==> src/rtl/sdram_read_arbiter.sv <==
// Round-robin read arbiter in front of a single-port SDRAM read model.
// Only one read is in flight at a time: IDLE -> ISSUE -> WAIT -> RESP.
module sdram_read_arbiter #(
    parameter int NREQ    = 2,
    parameter int ADDR_W  = 32,
    parameter int DATA_W  = 32,
    parameter int TIMEOUT = 15
) (
    input  logic                     clk,
    input  logic                     rst,
    input  logic [NREQ-1:0]          req_i,
    input  logic [NREQ*ADDR_W-1:0]   req_addr_i,
    output logic [NREQ-1:0]          ack_o,
    output logic                     err_o,
    output logic [DATA_W-1:0]        rdata_o,
    output logic                     busy_o,
    output logic                     mem_read_o,
    output logic [ADDR_W-1:0]        mem_addr_o,
    input  logic [DATA_W-1:0]        mem_data_i,
    input  logic                     data_valid_i
);

    localparam int IDX_W = $clog2(NREQ);
    localparam int CNT_W = $clog2(TIMEOUT + 1);
    localparam logic [IDX_W:0]   NREQ_C = NREQ[IDX_W:0];
    localparam logic [CNT_W-1:0] TO_C   = CNT_W'(TIMEOUT);

    typedef enum logic [1:0] {IDLE, ISSUE, WAIT, RESP} state_t;

    state_t               state_q, state_d;
    logic [IDX_W-1:0]     rr_ptr_q, rr_ptr_d;
    logic [IDX_W-1:0]     gnt_q, gnt_d;
    logic [CNT_W-1:0]     wait_cnt_q, wait_cnt_d;
    logic [NREQ-1:0]      ack_q, ack_d;
    logic                 err_q, err_d;
    logic [DATA_W-1:0]    rdata_q, rdata_d;
    logic                 mem_read_q, mem_read_d;
    logic [ADDR_W-1:0]    mem_addr_q, mem_addr_d;

    logic                 found;
    logic [IDX_W-1:0]     pick;
    logic [IDX_W:0]       idx;
    logic [ADDR_W-1:0]    sel_addr;

    // Scan rr_ptr, rr_ptr+1, ... wrapping at NREQ; first requester found wins.
    always_comb begin
        found = 1'b0;
        pick  = '0;
        idx   = '0;
        for (int k = 0; k < NREQ; k++) begin
            idx = {1'b0, rr_ptr_q} + k[IDX_W:0];
            if (idx >= NREQ_C) idx = idx - NREQ_C;
            if (!found && req_i[idx[IDX_W-1:0]]) begin
                found = 1'b1;
                pick  = idx[IDX_W-1:0];
            end
        end
        sel_addr = req_addr_i[pick*ADDR_W +: ADDR_W];
    end

    always_comb begin
        state_d    = state_q;
        rr_ptr_d   = rr_ptr_q;
        gnt_d      = gnt_q;
        wait_cnt_d = wait_cnt_q;
        ack_d      = '0;
        err_d      = err_q;
        rdata_d    = rdata_q;
        mem_read_d = 1'b0;
        mem_addr_d = mem_addr_q;
        unique case (state_q)
            IDLE: begin
                if (found) begin
                    gnt_d      = pick;
                    mem_addr_d = {sel_addr[ADDR_W-1:2], 2'b00};
                    mem_read_d = 1'b1;
                    state_d    = ISSUE;
                end
            end
            ISSUE: begin
                wait_cnt_d = '0;
                state_d    = WAIT;
            end
            WAIT: begin
                // Timeout fires on the TIMEOUT-th WAIT cycle without data_valid.
                if (data_valid_i) begin
                    rdata_d = mem_data_i;
                    err_d   = 1'b0;
                    ack_d   = NREQ'(1) << gnt_q;
                    state_d = RESP;
                end else begin
                    wait_cnt_d = wait_cnt_q + 1'b1;
                    if (wait_cnt_q + 1'b1 == TO_C) begin
                        err_d   = 1'b1;
                        ack_d   = NREQ'(1) << gnt_q;
                        state_d = RESP;
                    end
                end
            end
            RESP: begin
                rr_ptr_d = (gnt_q == IDX_W'(NREQ - 1)) ? '0 : gnt_q + 1'b1;
                state_d  = IDLE;
            end
            default: state_d = IDLE;
        endcase
    end

    always_ff @(posedge clk) begin
        if (rst) begin
            state_q    <= IDLE;
            rr_ptr_q   <= '0;
            gnt_q      <= '0;
            wait_cnt_q <= '0;
            ack_q      <= '0;
            err_q      <= 1'b0;
            rdata_q    <= '0;
            mem_read_q <= 1'b0;
            mem_addr_q <= '0;
        end else begin
            state_q    <= state_d;
            rr_ptr_q   <= rr_ptr_d;
            gnt_q      <= gnt_d;
            wait_cnt_q <= wait_cnt_d;
            ack_q      <= ack_d;
            err_q      <= err_d;
            rdata_q    <= rdata_d;
            mem_read_q <= mem_read_d;
            mem_addr_q <= mem_addr_d;
        end
    end

    assign ack_o      = ack_q;
    assign err_o      = err_q;
    assign rdata_o    = rdata_q;
    assign busy_o     = (state_q != IDLE);
    assign mem_read_o = mem_read_q;
    assign mem_addr_o = mem_addr_q;

endmodule

==> config.mk <==
export PLATFORM = asap7
export DESIGN_NAME = sdram_read_arbiter
export DESIGN_NICKNAME = d
export VERILOG_FILES = /design/src/rtl/sdram_read_arbiter.sv
export SDC_FILE = /design/constraint.sdc
export NUM_CORES = 1
export LEC_CHECK = 0
export ABC_AREA = 1
export BUFFER_PORTS_ARGS = -buffer_cell BUFx2_ASAP7_75t_R
export CORE_ASPECT_RATIO = 2
export CORE_MARGIN = 1.2
export CORE_UTILIZATION = 45
export CORNER = BC
export DETAILED_ROUTE_END_ITERATION = 7
export PLACE_DENSITY = 0.77
export RECOVER_POWER = 50
export SLEW_MARGIN = 0
export SYNTH_ARGS = -nofsm -noshare
export SYNTH_HDL_FRONTEND = slang
export SYNTH_SLANG_ARGS = --single-unit
==> constraint.sdc <==
# times in ps, capacitances in fF
create_clock -name clk -period 165 [get_ports clk]
set_input_delay 33 -clock clk [delete_from_list [all_inputs] [get_ports clk]]
set_output_delay 33 -clock clk [all_outputs]
set_load 1 [all_outputs]
[After elaboration in Yosys (flattened, before gate mapping)]
Cells that the tools add are included.
Operators by class
  add/sub/neg operators: 5
  $lt $le $gt $ge: 4
  equality and inequality tests: 7
  shift operators: 2
  mux-type cells: 22
  bitwise gates (word level): 2
  reduce and logical (&&, ||, !) cells: 13
Operators with widths (number)
  $shiftx 64x7->32: 1
  $mux 1: 14
  $mux 2: 5
  $reduce_and 2->1: 5
  $pmux 2 s4: 1
  $pmux 4 s2: 1
  $reduce_bool 2->1: 3
  $add 4x1->4 const B: 1
  $eq 2x2->1 const B: 2
  $eq 4x4->1 const B: 1
  $lt 1x2->1 const B: 2
  $mux 4: 1
  $ne 2x2->1 const B: 2
  $reduce_or 2->1: 2
  $ne 3x3->1 const B: 1
  $add 1x1->2 const B: 1
  $eq 2x1->1 const B: 1
  $ge 1x2->1 const B: 1
  $ge 2x2->1 const B: 1
  $logic_not 2->1: 1
  $not 1->1: 2
  $shl 1x1->2 const A: 1
  $sub 1x1->1 const B: 2
  $add 1x1->1 const B: 1
  2 further kinds: 2
Word-level totals
  register bits after elaboration: 74
  output and inout port bits: 69

[Depth between registers and ports, before layout]
Gate-level depths: netlist (run 1).
  depth in word-level cells: 10
  gate-level depth with buffers: 7

[Least setup slack after synthesis (run 1)]
OpenSTA, ideal clock, no wires.
  path type: reg2reg
  from: register state_q[1]
  to: register rdata_q[28], in the netlist rdata_o[28]
  data arrival time: 149.6 ps
  data required time: 150.4 ps
  setup slack: 0.8 ps
  cell stages (with the launch flop): 7
  buffers on the path: 2
  period minus slack after synthesis: 164.2 ps
  path through: DFFHQNx1 INVx1 NAND3x1 BUFx3 BUFx3 OAI21x1 AOI21x1
Between the ends
  longest elaborated chain between the ends: 2
RTL lines
  start, declared: RTL line 30  | state_t state_q, state_d;
  start signal, assigned: RTL line 120  | state_q <= state_d;
  $eq 2x2->1: RTL line 71  | unique case (state_q)
  $reduce_and 2->1 (no source line)
  end signal, assigned: RTL line 126  | rdata_q <= rdata_d;
  end, declared: RTL line 36  | logic [DATA_W-1:0] rdata_q, rdata_d;
Every way passes these cells.
A chain may end at the register's enable or synchronous reset.

[Worst setup path after layout (run 1)]
  from: register state_q[0]
  to: register mem_addr_q[22], in the netlist mem_addr_o[22]
Between the ends
  longest elaborated chain between the ends: 2
RTL lines
  $logic_not 2->1: RTL line 71
  $reduce_and 2->1 (no source line)
  end signal, assigned: RTL line 128  | mem_addr_q <= mem_addr_d;
  end, declared: RTL line 38  | logic [ADDR_W-1:0] mem_addr_q, mem_addr_d;
Every way passes these cells.

==> results of run 1 <==
==> layout make-up <==
type,instances,share of cell area
Clock buffer,15,0.0288
Clock inverter,1,0.000929
Inverter,79,0.0444
Multi-Input combinational cell,229,0.324
Sequential cell,74,0.275
Tap cell,112,0.0416
Tie cell,2,0.00111
Timing Repair Buffer,289,0.285
==> timing repair <==
item | 4_1_cts | 5_1_grt
cloned | 0 | 1
gates resized for setup | 0 | 1
hold endpoints to repair | 63 | 0
endpoints found under the setup margin | 1 | 17
setup buffers | 4 | 0
hold buffers | 91 | 0
pin swaps | 1 | 0
==> cell families (layout without fill, tap and decap cells) <==
family                    count (synthesis)  after routing  synth area share
AOI/OAI and AO/OA                       166            166             0.364
xor gates and xnor gates                  2              2           0.00607
and+or+nand+nor                          61             61             0.108
other                                     1              2          0.000828
buffers and inverters                   110            384             0.113
DFF                                      74             74             0.408
==> Yosys cell counts, drive strengths merged <==
library cell and number:
AND2 3, AND3 1, AND4 1, AO21 1
AOI21 96, BUF 31, DFFHQN 74, INV 79
NAND2 42, NAND3 1, NOR2 9, NOR3 3
OA21 5, OA211 1, OAI21 63, OR2 1
TIELO 1, XOR2 2
==> registers in the layout, indices dropped and copies added (netlist names) <==
name / count
ack_o: 2
err_o: 1
gnt_q: 1
mem_addr_o: 30
mem_read_o: 1
rdata_o: 32
rr_ptr_q: 1
state_q: 2
wait_cnt_q: 4
==> worst max-delay path, stage by stage, from the launching register on <==
cell      delay [ps]
DFFHQNx1          42
BUFx3             18
NAND2x2            7
BUFx3             14
AOI21x1           16
BUFx6f            22
OAI21x1           13
AOI21x1           11
==> stage by stage <==
stage	total power [mW]	setup slack [ps]	std cells	setup TNS [ps]	cell area, sq um
after global routing	2.14	-4.92	801	-41.3	78.5
final	2.08	-2.80	801	-10.5	78.5
after floorplan	1.24	0.846	415	0	52.9
after global placement	1.43	12.6	689	0	69.1
after CTS	2.08	1.90	800	0	78.4
after detailed placement	1.44	10.9	689	0	69.1
==> routing by layer <==
metal	global-route usage	up-vias	routed length (um)
M1	-	1845	-
M2	0.157	2294	383
M3	0.205	258	707
M4	0.0485	96	134
M5	0.0390	0	81
M6	0	0	0
M7	0	-	0
==> worst max path at each step <==
| stage | to | depth (start not counted) | slack, ps | start |
|---|---|---|---|---|
| 4_1_cts | busy_o | 3 | 2 | state_q[0]$_SDFFE_PP0P_ |
| 6_report | mem_addr_o[22]$_SDFFE_PP0P_ | 7 | -3 | state_q[0]$_SDFFE_PP0P_ |
| 2_1_floorplan | rdata_o[28]$_SDFFE_PP0P_ | 6 | 0.8 | state_q[1]$_SDFFE_PP0P_ |
| 3_3_place_gp | rdata_o[22]$_SDFFE_PP0P_ | 5 | 13 | state_q[0]$_SDFFE_PP0P_ |
| 3_5_place_dp | mem_addr_o[26]$_SDFFE_PP0P_ | 7 | 11 | state_q[1]$_SDFFE_PP0P_ |
| 5_1_grt | mem_addr_o[19]$_SDFFE_PP0P_ | 8 | -5 | state_q[0]$_SDFFE_PP0P_ |
==> power groups by stage <==
stage	logic, mW	clock network [mW]	registers [mW]
finish	0.652	0.602	0.825
global route	0.684	0.626	0.828
CTS	0.651	0.605	0.826
detailed placement	0.592	0	0.851
global placement	0.585	0	0.850
floorplan	0.389	0	0.849
==> impl_metrics.toml, run 1 <==
[global_routing]
grt_max_degree = 33
grt_use_total = 0.0928
grt_pass1_vias = 4541
grt_overflow_total = 0
grt_pass1_wl_um = 2140

[clocking]
clkSinkCount = 74
htreeDepth = 3
cts_tree = "built"
cts-root-buf = "BUFx4"
clkSlewWorstSetupHoldPaths_ps = 18
cts_made_buffers = 9
clock_latency_ps = 46
cts_buffer_depth = 2

[timing]
setup_viol = 9
fin_crit_sh = 1.02
rsz0062_at_grt = "yes"
final.min_clock_period_ps = 168
drv_slew = 0
hold_viol = 0
maxSlewHeadroom = 0.783
worst_pin_slew_ps = 69.6
max_freq_mhz = 5960
hold_ws_ps = 1.64
worst_clock_skew_ps = 2.55
setup_slack_ps = -2.80

[layout]
drive_above_1_share = 0.466
post-route-util = 0.682
area_growth_pct = 48.5
antenna_cells = 0
fillCellCount = 575
finalNetCount = 785
final_cell_mix = "BUFx2, AOI21x1, INVx1, DFFHQNx1, OAI21x1"
multiInputGateArea_sq_um = 25.4
mostFrequentLayoutCell = "BUFx2"
seqCellArea_sq_um = 21.6

[power]
ir_worst_vdd_mv = 7.93
swShare = 0.307
p_seq_frac = 0.397
clockPowerShare = 0.290
p_switching_mw = 0.638
p_leak_nw = 43.6
p_comb_frac = 0.313
power_density_nw_per_um2 = 26500
internal_power_mw = 1.44

[floorplanning]
num_rows = 56
core_sq_um = 115
dieArea_sq_um = 178
die_h_um = 17.7
start_util = 0.459
dieWidth_um = 10.1
io_pins = 170

[outcome]
violations = "setup timing"
outcome = "complete, but fails checks"

[critical_path]
critical_path_required_ps = 203
crit_fanout = 22
crit_path_end_kind = "register"
cp-start-kind = "register"
reg2reg_to = "mem_addr_o[22]$_SDFFE_PP0P_"
critPathArrivalTime_ps = 205
rr_worst_depth = 7
crit-reg2reg-launch = "state_q[0]$_SDFFE_PP0P_"
r2r_slack_ps = -3
crit_type = "reg2reg"

[hold_path]
hold_class = "in2reg"
hp-start = "req_addr_i[22]"
hold-path-cell-count = 3
worst_hold_path.endpoint = "mem_addr_o[22]$_SDFFE_PP0P_"

[synth]
synth_area_leaders = "DFFHQNx1, AOI21x1, OAI21x1"
yosys_register_bits = 74
yosysWarningCount = 1
synth_area_sq_um = 52.9
yosysUniqueCellTypes = 23
avgSynthCellArea_sq_um = 0.128
synth_top_area_frac = 0.408
yosysTopAreaCell = "DFFHQNx1"
synth_cells = 414
seq_area_frac_synth = 0.408

[routing]
drc = 0
drt-initial-drc-count = 55
ant_nets = 0
wl_per_cell_um = 1.63
vias_per_cell = 5.61
vias = 4493
wl_um = 1310
first_pass_iters = 2

[run]
cap_violations = 0

[placed_design]
gp_congestion = 0.528
io_buffers = 163
hpwl_um = 1020
(Power assumes the default switching activity.)
==> run 2: changes to the inputs <==
--- a/config.mk
+++ b/config.mk
@@ -16,3 +16,3 @@
 export RECOVER_POWER = 50
-export SLEW_MARGIN = 0
+export SLEW_MARGIN = 20
 export SYNTH_ARGS = -nofsm -noshare
==> constraint.sdc (replaced) <==
# times in ps, capacitances in fF
create_clock -name clk -period 165 [get_ports clk]
set_input_delay 16.5 -clock clk [delete_from_list [all_inputs] [get_ports clk]]
set_output_delay 16.5 -clock clk [all_outputs]
set_load 1 [all_outputs]
==> impl_metrics.toml, run 2 (synthesized netlist as in run 1, its figures left out) <==
[timing]
fin_crit_sh = 0.983
worst_pin_slew_ps = 70.5
worst_clock_skew_ps = 2.65
drv_slew = 0
rsz0062_at_grt = "yes"
maxSlewHeadroom = 0.780
setup_viol = 0
setup_slack_ps = 2.83
final.min_clock_period_ps = 162
max_freq_mhz = 6170
hold_viol = 0

[critical_path]
path_depth = 9
critPathMostFrequentCell = "AOI21x1"
cp-start-kind = "register"
critical_path_required_ps = 205
crit_fanout = 5
critPathArrivalTime_ps = 203
crit_type = "reg2reg"
rr_worst_depth = 9
crit_slowest_cell = "DFFHQNx1"
cp_num_buf_inv = 5
cp_top_family = "buffers and inverters"
crit_path_end_kind = "register"
max_stage_delay_ps = 40
path_cells = "BUFx3, NAND2x2, AOI21x1, INVx2, BUFx6f, BUFx6f, AOI21x1, AOI21x1, BUFx3"

[routing]
wl_um = 1520
first_pass_iters = 3
ant_nets = 0
drt-initial-drc-count = 46
vias_per_cell = 5.58
drc = 0
vias = 4989
route.m3.wl_um = 852
wl_m2_um = 445
dr_wl_m4_um = 135
wl_per_cell_um = 1.70

[clocking]
cts_tree = "built"
cts_buffer_depth = 2
htreeDepth = 3
clock_latency_ps = 46
clkSinkCount = 74
cts_made_buffers = 9
cts-root-buf = "BUFx4"
clkSlewWorstSetupHoldPaths_ps = 18

[global_routing]
grt_pass1_wl_um = 2310
grt_use_m4 = 0.0406
grt_max_degree = 35
busiest_layer = "M3"
grt_pass1_vias = 4947
grt_use_m2 = 0.165
grt_use_total = 0.100
use_m3 = 0.231
grt_overflow_total = 0

[layout]
finalNetCount = 878
mostFrequentLayoutCell = "BUFx2"
design_area_sq_um = 85.8
stdcell_count = 894
area_growth_pct = 62.4
post-route-util = 0.746
final_cell_mix = "BUFx2, AOI21x1, INVx1, DFFHQNx1, OAI21x1"
antenna_cells = 0
fillCellCount = 493
drive_above_1_share = 0.529
largest_reg_flops = 32

[floorplanning]
start_util = 0.459
num_rows = 56
core_sq_um = 115
die_h_um = 17.7
dieWidth_um = 10.1
io_pins = 170
dieArea_sq_um = 178

[power]
p_leak_nw = 48.5
power_density_nw_per_um2 = 24600
finalPower_mw = 2.11
ir_worst_vdd_mv = 7.48

[placed_design]
hpwl_um = 1030
pre_cts_slack_ps = 11.1
gp_congestion = 0.518
io_buffers = 163
post-place-cells = 683
place_area_sq_um = 68.7

[run]
cap_violations = 0

[hold_path]
hold_class = "in2reg"
hold-path-cell-count = 4

[outcome]
outcome = "complete, no violations"
-- run 2: changes by cell type in the layout (fill, tap and decap cells not counted), sizes merged --
cell,before,now
INV,80,81
BUF,304,396
-- run 2: per-layer routing --
layer,vias to the layer above,part of all wire
M1,2031,-
M2,2575,0.29
M3,291,0.56
M4,92,0.089
M5,0,0.057
M6,0,0
M7,-,0
-- run 2: area by class of cell --
type | count | area (sq um) | share of cell area
repair buffers | 382 | 30.0 | 0.349
multi-input cells | 229 | 25.4 | 0.296
flip-flops and latches | 74 | 21.6 | 0.251
inverters | 79 | 3.48 | 0.0406
well taps | 112 | 3.27 | 0.0380
clock buffers | 14 | 1.85 | 0.0216
clock inverters | 2 | 0.175 | 0.00204
tie cells | 2 | 0.0875 | 0.00102
-- run 2: final timing paths --
kind / startpoint / to / slack [ps]
max: state_q[0]$_SDFFE_PP0P_ / mem_addr_o[6]$_SDFFE_PP0P_ / 3
min: rst / wait_cnt_q[0]$_SDFFE_PP0P_ / 1
max reg2reg: state_q[0]$_SDFFE_PP0P_ / mem_addr_o[6]$_SDFFE_PP0P_ / 3
min reg2reg: rdata_o[27]$_SDFFE_PP0P_ / rdata_o[27]$_SDFFE_PP0P_ / 36
-- run 2: power by group --
group          switching [mW]  total, mW  internal, mW  leakage [nW]
Sequential             0.0360      0.826         0.790          12.0
Combinational           0.380      0.744         0.364          34.8
Clock                   0.251      0.540         0.289          1.67
-- run 2: worst register-to-register path: stages (launching register included) --
cell,delay (ps)
DFFHQNx1,40
BUFx3,19
NAND2x2,11
AOI21x1,13
INVx2,12
BUFx6f,16
BUFx6f,14
AOI21x1,7
AOI21x1,10
BUFx3,13
-- run 2: metrics by stage --
step	hold WS [ps]	setup TNS, ps
final	1.21	0
after global routing	0.212	-13.3
after CTS	-17.4	0
after detailed placement	31.0	0
after global placement	30.4	0
after floorplan	19.2	0
-- run 2: repair_timing --
action	in CTS	in global routing
setup buffers	0	8
hold buffers	142	56
resized for setup	0	13
hold endpoints to repair	66	29
setup endpoints to repair	0	13
==> run 3: changes to the inputs <==
- MAX_ROUTING_LAYER: unset -> M5
==> impl_metrics.toml, run 3 (synthesized netlist as in run 1, its figures left out) <==
[floorplanning]
num_rows = 56
dieWidth_um = 10.1
io_pins = 170
die_h_um = 17.7
dieArea_sq_um = 178
core_sq_um = 115
start_util = 0.459

[power]
p_leak_nw = 47.1
power_density_nw_per_um2 = 23400
ir_worst_vdd_mv = 6.06

[outcome]
outcome = "complete, but fails checks"
violations = "setup timing"

[placed_design]
post-place-cells = 683
hpwl_um = 1030
io_buffers = 163
gp_congestion = 0.568

[routing]
dr_wl_m4_um = 124
wl_m2_um = 448
wl_um = 1500
ant_nets = 0
drc = 0
drt-initial-drc-count = 44
route.m3.wl_um = 843
first_pass_iters = 4
wl_per_cell_um = 1.69
vias_per_cell = 5.56
vias = 4958

[timing]
fin_crit_sh = 1.02
setup_slack_ps = -3.54
drv_slew = 0
setup_viol = 2
final.min_clock_period_ps = 169
hold_viol = 0
max_freq_mhz = 5930
worst_clock_skew_ps = 2.56
fin_tns_setup_ps = -4.73
rsz0062_at_grt = "yes"
maxSlewHeadroom = 0.790
worst_pin_slew_ps = 67.1

[layout]
final_cell_mix = "BUFx2, AOI21x1, INVx1, DFFHQNx1, OAI21x1"
largest_reg_flops = 32
fillCellCount = 492
area_growth_pct = 60.0
stdcell_count = 891
finalNetCount = 875
drive_above_1_share = 0.528
post-route-util = 0.735
mostFrequentLayoutCell = "BUFx2"
antenna_cells = 0

[critical_path]
critPathArrivalTime_ps = 208
cp-endpoint = "mem_addr_o[20]$_SDFFE_PP0P_"
cp-start-kind = "register"
rr_worst_depth = 7
critical_path_required_ps = 204
r2r_slack_ps = -4
reg2reg_to = "mem_addr_o[20]$_SDFFE_PP0P_"
crit_type = "reg2reg"
crit_fanout = 24
crit-reg2reg-launch = "state_q[1]$_SDFFE_PP0P_"
crit_start = "state_q[1]$_SDFFE_PP0P_"
crit_path_end_kind = "register"

[global_routing]
grt_pass1_vias = 4859
grt_use_total = 0.128
grt_overflow_total = 0
grt_max_degree = 35
grt_pass1_wl_um = 2260

[clocking]
cts_tree = "built"
clkSinkCount = 74
htreeDepth = 3
cts-root-buf = "BUFx4"
clock_latency_ps = 46
clkSlewWorstSetupHoldPaths_ps = 18
cts_buffer_depth = 2
cts_made_buffers = 9

[hold_path]
hold_class = "in2reg"

[run]
cap_violations = 0
## run 3: cell type report
cell class	instances	area [sq um]	area share
sequential	74	21.6	0.255
clock inverter	4	0.292	0.00345
timing repair buffer	379	29.2	0.345
inverter	79	3.48	0.0412
tap	112	3.27	0.0386
clock buffer	12	1.27	0.0150
multi-input combinational	229	25.4	0.300
tie	2	0.0875	0.00103
## run 3: repair_timing
item                                    CTS  global route
setup buffers                             0             5
hold endpoints to repair                 66            28
hold buffers                            141            46
resized for setup                         0             7
endpoints found under the setup margin    0            10
## run 3: stage by stage
stage	worst slack, ps	instance area, sq um	total power, mW	hold slack, ps
floorplan	0.846	52.9	1.24	19.2
global placement	13.3	68.7	1.43	30.4
detailed placement	10.4	68.7	1.44	30.8
CTS	2.97	80.6	1.93	-17.4
global route	-6.87	84.6	2.04	0.382
finish	-3.54	84.6	1.98	1.98
## run 3: layer usage
metal | vias to the layer above | GRT usage | share of wire
M4 | 92 | 0.0358 | 0.083
M7 | - | - | 0
M2 | 2544 | 0.167 | 0.30
M6 | 0 | - | 0
M3 | 297 | 0.227 | 0.56
M1 | 2025 | - | -
M5 | 0 | 0.0428 | 0.057
## run 3: power by group
group          switching [mW]  total (mW)  internal [mW]  leakage, nW
clock                   0.248       0.434          0.186         1.14
sequential             0.0355       0.826          0.790         12.0
combinational           0.374       0.721          0.347         33.9
## run 3: how the worst min path moves through the flow
stage / from / to / slack [ps] / cells after the start
global route: rst / wait_cnt_q[0]$_SDFFE_PP0P_ / 0.4 / 4
CTS: req_addr_i[11] / mem_addr_o[11]$_SDFFE_PP0P_ / -17 / 3
finish: rst / wait_cnt_q[0]$_SDFFE_PP0P_ / 2 / 4
detailed placement: rst / wait_cnt_q[1]$_SDFFE_PP0P_ / 31 / 2
floorplan: mem_data_i[0] / rdata_o[0]$_SDFFE_PP0P_ / 19 / 2
global placement: rst / wait_cnt_q[1]$_SDFFE_PP0P_ / 30 / 2
## run 3: worst max-delay path: stages (launching register included)
cell and delay (ps):
DFFHQNx1 41, BUFx3 19, NAND2x2 9, AOI21x1 17, BUFx10 26, OAI21x1 13, AOI21x1 12, BUFx3 14
